### src/rtl/systolic_feeder_pkg.sv
// Shared definitions for the systolic feeder: FSM encoding, default sizes
// and the row-count width helper.
package systolic_feeder_pkg;

    localparam int DEF_W     = 8;
    localparam int DEF_LANES = 3;
    localparam int DEF_DEPTH = 8;

    // Width of one activation lane slice inside a packed row.
    localparam int LANE_W = DEF_W;

    typedef enum logic [2:0] {
        ST_IDLE   = 3'd0,
        ST_LOAD   = 3'd1,
        ST_CLEAR  = 3'd2,
        ST_STREAM = 3'd3,
        ST_DRAIN  = 3'd4
    } state_t;

    // Row counter must hold 0..depth inclusive.
    function automatic int count_width(input int depth);
        return $clog2(depth + 1);
    endfunction

endpackage

### src/rtl/systolic_feeder_skew_delay.sv
// Per-lane skew line: delays data and valid by STAGES cycles.
// STAGES = 0 is a plain wire so lane 0 sees the head register directly.
module skew_delay #(
    parameter int W      = 8,
    parameter int STAGES = 1
) (
    input  logic         clk,
    input  logic         rst,
    input  logic [W-1:0] d,
    input  logic         v,
    output logic [W-1:0] q,
    output logic         vq
);

    if (STAGES == 0) begin : g_pass
        logic unused_ok;
        assign unused_ok = clk ^ rst;
        assign q  = d;
        assign vq = v;
    end else begin : g_pipe
        logic [W-1:0]      dsr [STAGES];
        logic [STAGES-1:0] vsr;

        // Shift data and valid together; reset empties the line.
        // NOTE: sequential state uses non-blocking assignments so every stage
        // samples its predecessor's value from before the clock edge.
        always_ff @(posedge clk or negedge rst) begin
            if (!rst) begin
                for (int s = 0; s < STAGES; s++) dsr[s] <= '0;
                vsr <= '0;
            end else begin
                dsr[0] <= d;
                vsr[0] <= v;
                for (int s = 1; s < STAGES; s++) begin
                    dsr[s] <= dsr[s-1];
                    vsr[s] <= vsr[s-1];
                end
            end
        end

        assign q  = dsr[STAGES-1];
        assign vq = vsr[STAGES-1];
    end

endmodule

### src/rtl/systolic_feeder.sv
// Feed stage for the MAC column: buffers one tile of rows, then streams it
// out with lane i delayed by i cycles, preceded by a one-cycle clear.
module systolic_feeder
    import systolic_feeder_pkg::*;
#(
    parameter int W     = LANE_W,
    parameter int LANES = DEF_LANES,
    parameter int DEPTH = DEF_DEPTH
) (
    input  logic               clk,
    input  logic               rst,
    input  logic               in_valid,
    output logic               in_ready,
    input  logic [LANES*W-1:0] in_data,
    input  logic               in_last,
    output logic [LANES*W-1:0] a_out,
    output logic [LANES-1:0]   valid_out,
    output logic               clear,
    output logic               busy,
    output logic               tile_done
);

    localparam int CW = count_width(DEPTH);
    localparam int PW = $clog2(DEPTH);
    localparam int DW = (LANES > 1) ? $clog2(LANES) : 1;
    localparam logic [CW-1:0] DEPTH_C    = CW'(DEPTH);
    localparam logic [DW-1:0] DRAIN_LAST = DW'(LANES - 1);

    state_t             state, state_nx;
    logic [CW-1:0]      count, count_nx;
    logic [CW-1:0]      rd, rd_nx;
    logic [DW-1:0]      dr, dr_nx;
    logic               accept, issue, done_nx, ready_nx;
    logic [PW-1:0]      wr_idx;
    logic [LANES*W-1:0] row_buf [DEPTH];
    logic [LANES*W-1:0] head_data;
    logic               head_valid;

    assign accept = in_valid && in_ready;
    // A tile's rows leave the buffer during CLEAR (row 0) and STREAM (rows 1..K-1).
    assign issue  = (state == ST_CLEAR) || (state == ST_STREAM);
    assign wr_idx = (state == ST_IDLE) ? '0 : count[PW-1:0];

    // Next-state, counters and next values of the registered outputs.
    // NOTE: every variable gets a default at the top so no path infers a latch.
    always_comb begin
        state_nx = state;
        count_nx = count;
        rd_nx    = rd;
        dr_nx    = '0;
        done_nx  = 1'b0;
        case (state)
            ST_IDLE: begin
                rd_nx = '0;
                if (accept) begin
                    count_nx = CW'(1);
                    state_nx = in_last ? ST_CLEAR : ST_LOAD;
                end
            end
            ST_LOAD: begin
                if (accept) begin
                    count_nx = count + 1'b1;
                    // in_last and a full buffer collapse into one end-of-tile event.
                    if (in_last || count_nx == DEPTH_C) state_nx = ST_CLEAR;
                end
            end
            ST_CLEAR, ST_STREAM: begin
                rd_nx    = rd + 1'b1;
                state_nx = (rd == count - 1'b1) ? ST_DRAIN : ST_STREAM;
            end
            ST_DRAIN: begin
                if (dr == DRAIN_LAST) begin
                    state_nx = ST_IDLE;
                    done_nx  = 1'b1;
                    count_nx = '0;
                    rd_nx    = '0;
                end else begin
                    dr_nx = dr + 1'b1;
                end
            end
            default: state_nx = ST_IDLE;
        endcase
        // in_ready stays low for the tile_done cycle and rises one cycle later.
        ready_nx = (state_nx == ST_LOAD) || (state_nx == ST_IDLE && state == ST_IDLE);
    end

    // State, counters, registered outputs and the skew-line head register.
    always_ff @(posedge clk or negedge rst) begin
        if (!rst) begin
            state      <= ST_IDLE;
            count      <= '0;
            rd         <= '0;
            dr         <= '0;
            in_ready   <= 1'b0;
            clear      <= 1'b0;
            busy       <= 1'b0;
            tile_done  <= 1'b0;
            head_data  <= '0;
            head_valid <= 1'b0;
        end else begin
            state      <= state_nx;
            count      <= count_nx;
            rd         <= rd_nx;
            dr         <= dr_nx;
            in_ready   <= ready_nx;
            clear      <= (state_nx == ST_CLEAR);
            busy       <= (state_nx != ST_IDLE);
            tile_done  <= done_nx;
            head_valid <= issue;
            head_data  <= issue ? row_buf[rd[PW-1:0]] : '0;
        end
    end

    // Row buffer write port.
    // NOTE: the buffer has no reset; each entry is written before it is read
    // within a tile, and a reset restarts the FSM so stale rows are never issued.
    always_ff @(posedge clk) begin
        if (accept) row_buf[wr_idx] <= in_data;
    end

    for (genvar i = 0; i < LANES; i++) begin : g_lane
        skew_delay #(
            .W      (W),
            .STAGES (i)
        ) u_skew (
            .clk (clk),
            .rst (rst),
            .d   (head_data[i*W +: W]),
            .v   (head_valid),
            .q   (a_out[i*W +: W]),
            .vq  (valid_out[i])
        );
    end

endmodule

### config.mk
export PLATFORM = ihp-sg13g2
export DESIGN_NAME = systolic_feeder
export DESIGN_NICKNAME = d
export VERILOG_FILES = /design/src/rtl/systolic_feeder_pkg.sv /design/src/rtl/systolic_feeder_skew_delay.sv /design/src/rtl/systolic_feeder.sv
export SDC_FILE = /design/constraint.sdc
export NUM_CORES = 1
export LEC_CHECK = 0
export BUFFER_PORTS_ARGS = -buffer_cell sg13g2_buf_2
export CORE_MARGIN = 22
export CORE_UTILIZATION = 54
export DETAILED_ROUTE_END_ITERATION = 12
export PLACE_DENSITY = 0.8
export REMOVE_ABC_BUFFERS = 1
export SYNTH_ARGS = -nofsm -noshare
export SYNTH_HDL_FRONTEND = slang
export SYNTH_SLANG_ARGS = --single-unit
### constraint.sdc
create_clock -name clk -period 1 [get_ports clk]
set_clock_uncertainty 0.1 [all_clocks]
set_input_delay 0.1 -clock clk [delete_from_list [all_inputs] [get_ports clk]]
set_output_delay 0.1 -clock clk [all_outputs]
set_load 0.02 [all_outputs]
==> results.sh, run 1 <==
export IMPL_grt_pass1_wl_um=52700
export IMPL_htreeDepth=3
export IMPL_syn_inst=768
export IMPL_cp_startpoint="state[2]$_DFF_PN0_"
export IMPL_drt_wl_total_um=36000
export IMPL_wire_per_inst_um=31.1
export IMPL_cp_slowest_cell="dfrbpq_2"
export IMPL_vias=6839
export IMPL_grt_util_all_layers_pct=7.79
export IMPL_dp_cells=1058
export IMPL_synth_area_sq_um=21100
export IMPL_layout_drive_gt1_share_pct=25.9
export IMPL_hold_viol=0
export IMPL_die_area_sq_um=58400
export IMPL_stdcell_area_sq_um=27300
export IMPL_ys_flop_type="dfrbpq_1"
export IMPL_area_delta_synth_final_pct=29.3
export IMPL_slew_viol_final=0
export IMPL_gp_congestion=0.491
export IMPL_crit_path_max_fanout=3
export IMPL_powerDensity_nw_per_um2=1510
export IMPL_fin_cells=1158
export IMPL_cts_root_buf="buf_8"
export IMPL_setup_tns_ns=-32.43
export IMPL_rsz0062_at_grt="true"
export IMPL_synthTopCellsByCount="dfrbpq_1, mux2_1, nand2_1"
export IMPL_cp_end_kind="register"
export IMPL_fin_nets=1180
export IMPL_drtPass1Iterations=5
export IMPL_placed_area_sq_um=23300
export IMPL_hold_start="g_lane[2].u_skew.g_pipe.dsr[8]$_DFF_PN0_"
export IMPL_crit_chain="nor3_2 -> buf_8 -> nor3_2 -> and2_2 -> buf_8 -> buf_2 -> mux2_1"
export IMPL_cap_violations=0
export IMPL_insertion_delay_ns=0.30
export IMPL_path_buf_inv=3
export IMPL_crit_cells=7
export IMPL_crit_family="simple AND/OR/NAND/NOR gates"
export IMPL_cts_inserted_buffers=42
export IMPL_max_freq_mhz=817
export IMPL_cts_tree="done"
export IMPL_critPathKind="register to register"
export IMPL_cts_buffer_depth=3
export IMPL_synth_area_leaders="dfrbpq_1, mux2_1, mux4_1"
export IMPL_outcome="finished, violations left"
export IMPL_fillers=1445
export IMPL_slowest_delay_ns=0.19
export IMPL_finalSetupViolCount=222
export IMPL_min_to="g_lane[2].u_skew.q[0]$_DFF_PN0_"
export IMPL_synth_top_area_cell="dfrbpq_1"
export IMPL_grt_pass1_vias=7325
export IMPL_start_util_pct=54.4
export IMPL_grt_overflow=0
export IMPL_cp_required_ns=1.08
export IMPL_clk_pin_slew_ns=0.02
export IMPL_synth_distinct_cells=31
export IMPL_hold_path_depth=0
export IMPL_cts_sinks=260
export IMPL_register_area_sq_um=12800
export IMPL_grt_max_degree=9
export IMPL_drv_fanout=0
export IMPL_dieWidth_um=242
export IMPL_synth_most_common_cell="dfrbpq_1"
export IMPL_avgSynthCellArea_sq_um=27.5
export IMPL_leakagePower_nw=1000
export IMPL_grt_antenna_before_repair=0
export IMPL_slew_headroom_pct=91.5
export IMPL_numPortBuffers=58
export IMPL_synth_seq_area_share_pct=60.4
export IMPL_diodes=0
export IMPL_postRouteAntennaNets=0
export IMPL_via_per_inst=5.91
export IMPL_timing_rr_start="state[2]$_DFF_PN0_"
export IMPL_fin_crit_ns=1.22
export IMPL_crit_path_start_kind="register"
export IMPL_core_area_sq_um=38800
export IMPL_pin_count=59
export IMPL_yosysWarnings=1
export IMPL_num_rows=52
export IMPL_die_y_um=242
export IMPL_multiInputGateArea_sq_um=7120
export IMPL_setup_slack_ns=-0.224
export IMPL_ys_seq_elements=260
export IMPL_drc=0
export IMPL_yosys_area_top_type_share_pct=60.4
export IMPL_taps=0
export IMPL_reg2regPathDepth=7
export IMPL_hold_path_class="register to register"
export IMPL_rrSetupSlack_ns=-0.22
export IMPL_worst_pin_slew_ns=0.214
export IMPL_violations="setup timing"
export IMPL_arrival_ns=1.30
export IMPL_finalCritPeriodShare_pct=122
export IMPL_hold_ws_ns=0.0909
export IMPL_ir_worst_vdd_v=0.0150
export IMPL_dp_hpwl_um=24200
export IMPL_drt_initial_drc_count=341
export IMPL_rr_endpoint="row_buf[1][0]$_DFFE_PP_"
==> kinds of logic (layout without fill, tap and decap cells) <==
group                  count (synthesis)  count (layout)  share of synthesized area [%]
buffers and inverters                100             299                           7.15
multiplexers                         242             242                           25.4
flip-flops                           260             260                           60.4
AO/OA/AOI/OAI                         47              47                           2.20
XOR/XNOR                               2               2                          0.138
AND/OR/NAND/NOR                      116             116                           4.71
other                                  1             192                         0.0344
==> how the worst max path moves through the flow <==
stage	endpoint	slack (ns)
2_1_floorplan	head_data[0]$_DFF_PN0_	-1.36
3_3_place_gp	row_buf[0][23]$_DFFE_PP_	-0.27
3_5_place_dp	row_buf[0][23]$_DFFE_PP_	-0.26
4_1_cts	row_buf[0][0]$_DFFE_PP_	-0.15
5_1_grt	row_buf[1][20]$_DFFE_PP_	-0.27
6_report	row_buf[1][0]$_DFFE_PP_	-0.22
==> power by group <==
part,total [mW],internal [mW],switching [mW]
sequential,20.8,19.5,1.29
combinational,10.8,6.69,4.10
clock,9.53,6.45,3.07
total,41.1,32.6,8.47
==> layout by cell type, fill, tap and decap left out, drive strengths merged, types with 10 or more instances in the layout <==
cell,count
a21oi,30
and2,10
buf,263
dfrbpq,260
dlygate4sd3,26
inv,10
mux2,194
mux4,48
nand2,61
tiehi,192
==> cell type report <==
| type | instances | share of cell area, % |
|---|---|---|
| clock inverter | 1 | 0.0399 |
| inverter | 9 | 0.213 |
| timing repair buffer | 240 | 14.3 |
| clock buffer | 49 | 7.43 |
| tie | 192 | 5.11 |
| multi-input combinational | 407 | 26.1 |
| sequential | 260 | 46.8 |
==> sequential cells by signal, summed over array words and instances (netlist names) <==
| register | count |
|---|---|
| g_lane.u_skew.g_pipe.dsr | 8 |
| row_buf | 192 |
| count | 4 |
| dr | 2 |
| tile_done | 1 |
| g_lane.u_skew.g_pipe.vsr | 2 |
| rd | 4 |
| head_valid | 1 |
| busy | 1 |
| clear | 1 |
| in_ready | 1 |
| g_lane.u_skew.q | 16 |
| head_data | 24 |
| state | 3 |
==> worst reg2reg max path, delay by kind of cell, from the launching register on <==
family / cells / stage delay, ns
simple gates: 3 / 0.38
mux: 1 / 0.16
flops: 1 / 0.19
buf+inv: 3 / 0.27
==> metal layers <==
metal / vias to the layer above / GRT usage, % / part of all wire, % / wire, um
Metal1: 3569 / - / - / -
Metal2: 3119 / 19.4 / 54 / 19500
Metal3: 149 / 12.5 / 43 / 15500
Metal4: 2 / 0.0150 / 2.7 / 978
Metal5: - / 0 / 0.092 / 33
==> through the flow <==
stage | power, mW | worst slack (ns) | util (%)
2_1_floorplan | 26.2 | -1.36 | -
3_3_place_gp | 29.5 | -0.268 | 60.2
3_5_place_dp | 29.8 | -0.256 | 60.2
4_1_cts | 39.8 | -0.152 | 67.6
5_1_grt | 42.5 | -0.273 | 70.3
6_report | 41.1 | -0.224 | 70.3
==> repair_timing <==
item / CTS / global route
endpoints found under the setup margin: 229 / 229
pin swaps: 13 / 46
hold buffers: 25 / 1
hold endpoints to repair: 197 / 8
resized for setup: 46 / 125
setup buffers: 6 / 21
cloned: 0 / 0
Note: power is estimated with default switching activity, not from simulation.
==> run 2, diff against run 1 <==
Settings changed: CORE_ASPECT_RATIO set to 0.8, SETUP_SLACK_MARGIN set to 0.1.
==> run 2 against run 1 <==
The flow still finishes with violations (setup timing). First-iteration DRC count fell by 13%. Flip-flop and latch count is the same. Highest routed layer unchanged. Worst hold slack got worse by 0.0032 ns. Global-route usage grew 0.62 points. Worst setup slack improved by 0.031 ns. Utilization up 3.1 points. Largest cell class unchanged. Critical path depth did not move. Fmax rose by 2.6%. Clock power is 0.8% higher.
==> results.sh, run 2 (synthesis gave the netlist of run 1 again) <==
export IMPL_die_y_um=221
export IMPL_final_cell_mix="dfrbpq_1, mux2_1, tiehi"
export IMPL_crit_family="simple AND/OR/NAND/NOR gates"
export IMPL_cap_violations=0
export IMPL_dieWidth_um=265
export IMPL_leakagePower_nw=951
export IMPL_dp_hpwl_um=24400
export IMPL_dr_max_layer_used="Metal5"
export IMPL_vias=6974
export IMPL_grt_pass1_wl_um=56800
export IMPL_layout_drive_gt1_share_pct=28.4
export IMPL_crit_path_max_fanout=5
export IMPL_via_per_inst=5.94
export IMPL_cts_tree="done"
export IMPL_wire_per_inst_um=32.3
export IMPL_fin_nets=1197
export IMPL_cts_inserted_buffers=42
export IMPL_gp_congestion=0.482
export IMPL_hold_path_class="input port to register"
export IMPL_die_area_sq_um=58500
export IMPL_min_to="state[0]$_DFF_PN0_"
export IMPL_insertion_delay_ns=0.31
export IMPL_grt_max_degree=9
export IMPL_hold_path_depth=6
export IMPL_grt_pass1_vias=7541
export IMPL_area_delta_synth_final_pct=33.7
export IMPL_numPortBuffers=58
export IMPL_max_freq_mhz=838
export IMPL_grt_util_all_layers_pct=8.41
export IMPL_rsz0062_at_grt="true"
export IMPL_largest_register_ffs=192
export IMPL_rrSetupSlack_ns=-0.19
export IMPL_crit_chain="nor3_2 -> nor3_2 -> buf_2 -> nand2_2 -> buf_8 -> buf_16 -> mux2_1"
export IMPL_route_metal3_wl_um=15900
export IMPL_taps=0
export IMPL_cp_slowest_cell="dfrbpq_2"
export IMPL_setup_slack_ns=-0.193
export IMPL_wl_metal2_um=21400
export IMPL_critPathKind="register to register"
export IMPL_cts_buffer_depth=3
export IMPL_drv_fanout=0
export IMPL_slew_headroom_pct=89.2
export IMPL_clk_pin_slew_ns=0.03
export IMPL_num_rows=46
export IMPL_hold_start="in_valid"
export IMPL_timing_rr_start="state[2]$_DFF_PN0_"
export IMPL_htreeDepth=3
export IMPL_reg2regPathDepth=7
export IMPL_finalSetupViolCount=228
export IMPL_rr_endpoint="row_buf[5][23]$_DFFE_PP_"
export IMPL_drtPass1Iterations=4
export IMPL_path_buf_inv=3
export IMPL_hold_viol=0
export IMPL_fin_crit_ns=1.19
export IMPL_powerDensity_nw_per_um2=1500
export IMPL_postRouteAntennaNets=0
export IMPL_drc=0
export IMPL_grt_antenna_before_repair=0
export IMPL_worst_pin_slew_ns=0.270
export IMPL_start_util_pct=54.9
export IMPL_place_ws_ns=-0.187
export IMPL_diodes=0
export IMPL_crit_path_start_kind="register"
export IMPL_slowest_delay_ns=0.19
export IMPL_cts_root_buf="buf_8"
export IMPL_total_power_mw=42.3
export IMPL_drt_initial_drc_count=295
export IMPL_cp_required_ns=1.07
export IMPL_cts_sinks=260
export IMPL_cp_end_kind="register"
export IMPL_wl_metal4_um=647
export IMPL_layout_commonest_cell="dfrbpq_1"
export IMPL_slew_viol_final=0
export IMPL_violations="setup timing"
export IMPL_drt_wl_total_um=38000
export IMPL_top_register="row_buf"
export IMPL_ir_worst_vdd_v=0.0226
export IMPL_outcome="finished, violations left"
export IMPL_finalCritPeriodShare_pct=119
export IMPL_grt_overflow=0
export IMPL_core_area_sq_um=38400
export IMPL_pin_count=59
export IMPL_cp_common_cell="nor3_2"
export IMPL_arrival_ns=1.26
## run 2: cell types whose count changed in the layout (fill, tap and decap cells not counted), sizes merged
cell,previous run,this run
buf,263,280
## run 2: worst max path at each step
stage                          from                       end  slack [ns]  depth (start not counted)
6_report         state[2]$_DFF_PN0_  row_buf[5][23]$_DFFE_PP_       -0.19                          7
5_1_grt          state[0]$_DFF_PN0_      count[2]$_DFFE_PN0P_       -0.25                          6
4_1_cts          state[0]$_DFF_PN0_  row_buf[6][15]$_DFFE_PP_       -0.16                          7
3_5_place_dp     state[2]$_DFF_PN0_      count[0]$_DFFE_PN0P_       -0.19                          6
3_3_place_gp   count[2]$_DFFE_PN0P_  row_buf[6][14]$_DFFE_PP_       -0.16                          5
2_1_floorplan     rd[0]$_DFFE_PN0P_    head_data[0]$_DFF_PN0_       -1.36                          3
## run 2: what timing repair did
item | in CTS | in global routing
hold buffers | 25 | 1
hold endpoints to repair | 195 | 8
setup buffers | 22 | 17
resized for setup | 170 | 53
setup endpoints to repair | 235 | 234
pin swaps | 41 | 43
## run 2: worst register-to-register path, stage by stage (launching register included)
cell      delay (ns)
dfrbpq_2        0.19
nor3_2          0.18
nor3_2          0.08
buf_2           0.11
nand2_2         0.05
buf_8           0.10
buf_16          0.08
mux2_1          0.17
## run 2: power by group
part	switching [mW]	internal, mW	total (mW)
logic	4.45	7.50	12.0
clock network	3.15	6.45	9.61
registers	1.31	19.5	20.8
## run 2: routing by layer
| metal | global-route usage, % | vias to the layer above |
|---|---|---|
| Metal1 | - | 3616 |
| Metal2 | 21.0 | 3223 |
| Metal3 | 13.3 | 133 |
| Metal4 | 0.188 | 2 |
| Metal5 | 0 | - |
## run 2: cell type report
type | count | area [sq um]
clock buffers | 49 | 2030
fillers | 1322 | 10200
flip-flops and latches | 260 | 12800
multi-input cells | 407 | 7220
repair buffers | 257 | 4730
inverters | 9 | 63.5
clock inverters | 1 | 10.9
tie cells | 192 | 1390
## run 2: stage by stage
step                cell area [sq um]  cells  TNS [ns]  hold WS, ns  util (%)
finish                          28200   1175    -29.28       0.0877      73.4
global route                    28200   1175    -39.89       0.0709      73.4
CTS                             27600   1157    -22.64      -0.0537      72.0
detailed placement              23500   1060    -27.11       0.0845      61.3
global placement                23500   1060    -22.41       0.0844      61.3
floorplan                       21000    868   -119.75       0.0836         -
==> run 3, diff against run 2 <==
Settings changed: ABC_AREA set to 1, SKIP_LAST_GASP set to 1.
==> run 3 against run 2 <==
The run still ends with setup timing unresolved. Sequential share of layout area decreased by 3.2 points. Clock-buffer cell count did not move. Flip-flop and latch count did not move. Synthesized cell count is 51% higher. Via count up 47%. Highest routed layer unchanged. Worst setup slack worse by 0.36 ns. Utilization up 6.7 points. Synthesized area down 2.3%. Non-clock buffer count increased by 83. Register-to-register slack got worse by 0.36 ns. Critical path type unchanged. Fmax is 23% lower. Sequential power shrank 2%.
==> results.sh, run 3 <==
export IMPL_synthTopCellsByCount="dfrbpq_1, nand2_1, o21ai_1"
export IMPL_postRouteAntennaNets=0
export IMPL_drt_wl_total_um=51000
export IMPL_dieWidth_um=262
export IMPL_via_per_inst=6.23
export IMPL_cts_inserted_buffers=42
export IMPL_fin_crit_ns=1.55
export IMPL_synth_seq_area_share_pct=61.8
export IMPL_setup_slack_ns=-0.553
export IMPL_area_delta_synth_final_pct=47.4
export IMPL_max_freq_mhz=644
export IMPL_slew_headroom_pct=89.5
export IMPL_drt_initial_drc_count=776
export IMPL_largest_register_ffs=192
export IMPL_final_cell_mix="dfrbpq_1, o21ai_1, tiehi"
export IMPL_num_rows=46
export IMPL_clk_pin_slew_ns=0.03
export IMPL_rsz0062_at_grt="true"
export IMPL_worst_pin_slew_ns=0.263
export IMPL_drc=0
export IMPL_avgSynthCellArea_sq_um=17.8
export IMPL_vias=10300
export IMPL_hold_path_class="input port to register"
export IMPL_start_util_pct=54.4
export IMPL_ys_seq_elements=260
export IMPL_violations="setup timing"
export IMPL_grt_pass1_vias=9868
export IMPL_crit_path_start_kind="register"
export IMPL_cts_buffer_depth=3
export IMPL_finalCritPeriodShare_pct=155
export IMPL_gp_congestion=0.510
export IMPL_arrival_ns=1.64
export IMPL_synth_distinct_cells=30
export IMPL_slew_viol_final=0
export IMPL_taps=0
export IMPL_finalSetupViolCount=234
export IMPL_synth_most_common_cell="dfrbpq_1"
export IMPL_cp_required_ns=1.09
export IMPL_grt_antenna_before_repair=0
export IMPL_layout_commonest_cell="dfrbpq_1"
export IMPL_grt_util_all_layers_pct=10.5
export IMPL_grt_pass1_wl_um=70800
export IMPL_htreeDepth=3
export IMPL_pin_count=59
export IMPL_insertion_delay_ns=0.31
export IMPL_stdcell_area_sq_um=30400
export IMPL_cts_root_buf="buf_8"
export IMPL_critPathKind="register to register"
export IMPL_powerDensity_nw_per_um2=1420
export IMPL_numPortBuffers=58
export IMPL_dp_hpwl_um=28500
export IMPL_synth_area_sq_um=20600
export IMPL_drtPass1Iterations=5
export IMPL_placed_area_sq_um=24300
export IMPL_layout_drive_gt1_share_pct=27.8
export IMPL_crit_path_max_fanout=5
export IMPL_fin_nets=1668
export IMPL_ir_worst_vdd_v=0.0387
export IMPL_cap_violations=0
export IMPL_die_y_um=219
export IMPL_cts_tree="done"
export IMPL_setup_tns_ns=-96.40
export IMPL_cp_end_kind="register"
export IMPL_grt_overflow=0
export IMPL_grt_max_degree=9
export IMPL_syn_inst=1160
export IMPL_hold_viol=0
export IMPL_die_area_sq_um=57400
export IMPL_cts_sinks=260
export IMPL_wire_per_inst_um=31.0
export IMPL_outcome="finished, violations left"
export IMPL_ys_flop_type="dfrbpq_1"
export IMPL_top_register="row_buf"
export IMPL_diodes=0
export IMPL_core_area_sq_um=37900
export IMPL_yosysWarnings=1
export IMPL_drv_fanout=0
export IMPL_synth_top_area_cell="dfrbpq_1"
export IMPL_yosys_area_top_type_share_pct=61.8
export IMPL_synth_area_leaders="dfrbpq_1, o21ai_1, nand2_1"
export IMPL_leakagePower_nw=807
==> run 3: area by class of cell <==
cell class / count / area (sq um)
clock buffer: 49 / 2030
inverter: 49 / 319
sequential: 260 / 12800
multi-input combinational: 755 / 7100
tie: 192 / 1390
timing repair buffer: 340 / 6770
clock inverter: 1 / 10.9
fill: 1232 / 7520
==> run 3: kinds of logic (layout without fill, tap and decap cells) <==
logic type,after synthesis,in the layout,synth area share [%]
XOR/XNOR,3,3,0.211
AND/OR/NAND/NOR,492,492,20.4
AO/OA/AOI/OAI,260,260,11.8
flip-flops,260,260,61.8
buffers and inverters,144,439,5.71
other,1,192,0.0352
==> run 3: critical path, stage by stage (launching register included) <==
cell and delay, ns:
dfrbpq_2 0.22, nor2_2 0.10, nand2_2 0.08, xnor2_1 0.11
nand3_1 0.12, nor2b_2 0.10, nor2b_2 0.06, nor3_2 0.10
nand3_1 0.12, buf_4 0.12, buf_2 0.08, nand3_1 0.05
nand2_2 0.06
==> run 3: through the flow <==
step / std cells / hold slack [ns] / utilization, % / setup WS (ns) / total power [mW]
floorplan: 1256 / 0.0836 / - / -1.30 / 25.0
global placement: 1524 / 0.0838 / 64.1 / -0.454 / 28.8
detailed placement: 1524 / 0.0842 / 64.1 / -0.564 / 29.3
CTS: 1620 / 0.00595 / 76.0 / -0.409 / 40.7
global route: 1646 / 0.00195 / 80.2 / -0.632 / 44.4
finish: 1646 / 0.0206 / 80.2 / -0.553 / 43.0
==> run 3: timing repair <==
action / 4_1_cts / 5_1_grt
endpoints found under the hold margin: 7 / 0
endpoints found under the setup margin: 234 / 235
pin swaps: 43 / 34
setup buffers: 44 / 26
gates resized for setup: 246 / 144
hold buffers: 2 / 0
gates cloned: 0 / 0
==> run 3: worst paths after layout <==
kind	end	cells past startpoint	slack, ns	start
setup / recovery	count[0]$_DFFE_PN0P_	12	-0.55	count[0]$_DFFE_PN0P_
hold / removal	row_buf[1][15]$_DFFE_PP_	3	0.02	in_data[15]
setup reg to reg	count[0]$_DFFE_PN0P_	12	-0.55	count[0]$_DFFE_PN0P_
hold reg to reg	g_lane[2].u_skew.g_pipe.dsr[9]$_DFF_PN0_	0	0.09	head_data[17]$_DFF_PN0_
max in group asynchronous	count[3]$_DFFE_PN0P_	3	0.14	rst
min in group asynchronous	head_data[9]$_DFF_PN0_	2	0.32	rst
==> run 3: power breakdown <==
group          internal (mW)  total [mW]  switching, mW
sequential              19.0        20.3           1.31
clock                   6.46        9.74           3.28
combinational           6.45        12.9           6.50
==> run 3: per-layer routing <==
layer   routed length (um)  vias up  global-route usage, %  part of all wire, %
Metal3               19600      520                   15.3                   38
Metal1                   -     4856                      -                    -
Metal5                  20        -                      0                0.039
Metal4                3610        6                  0.304                  7.1
Metal2               27800     4868                   27.8                   54
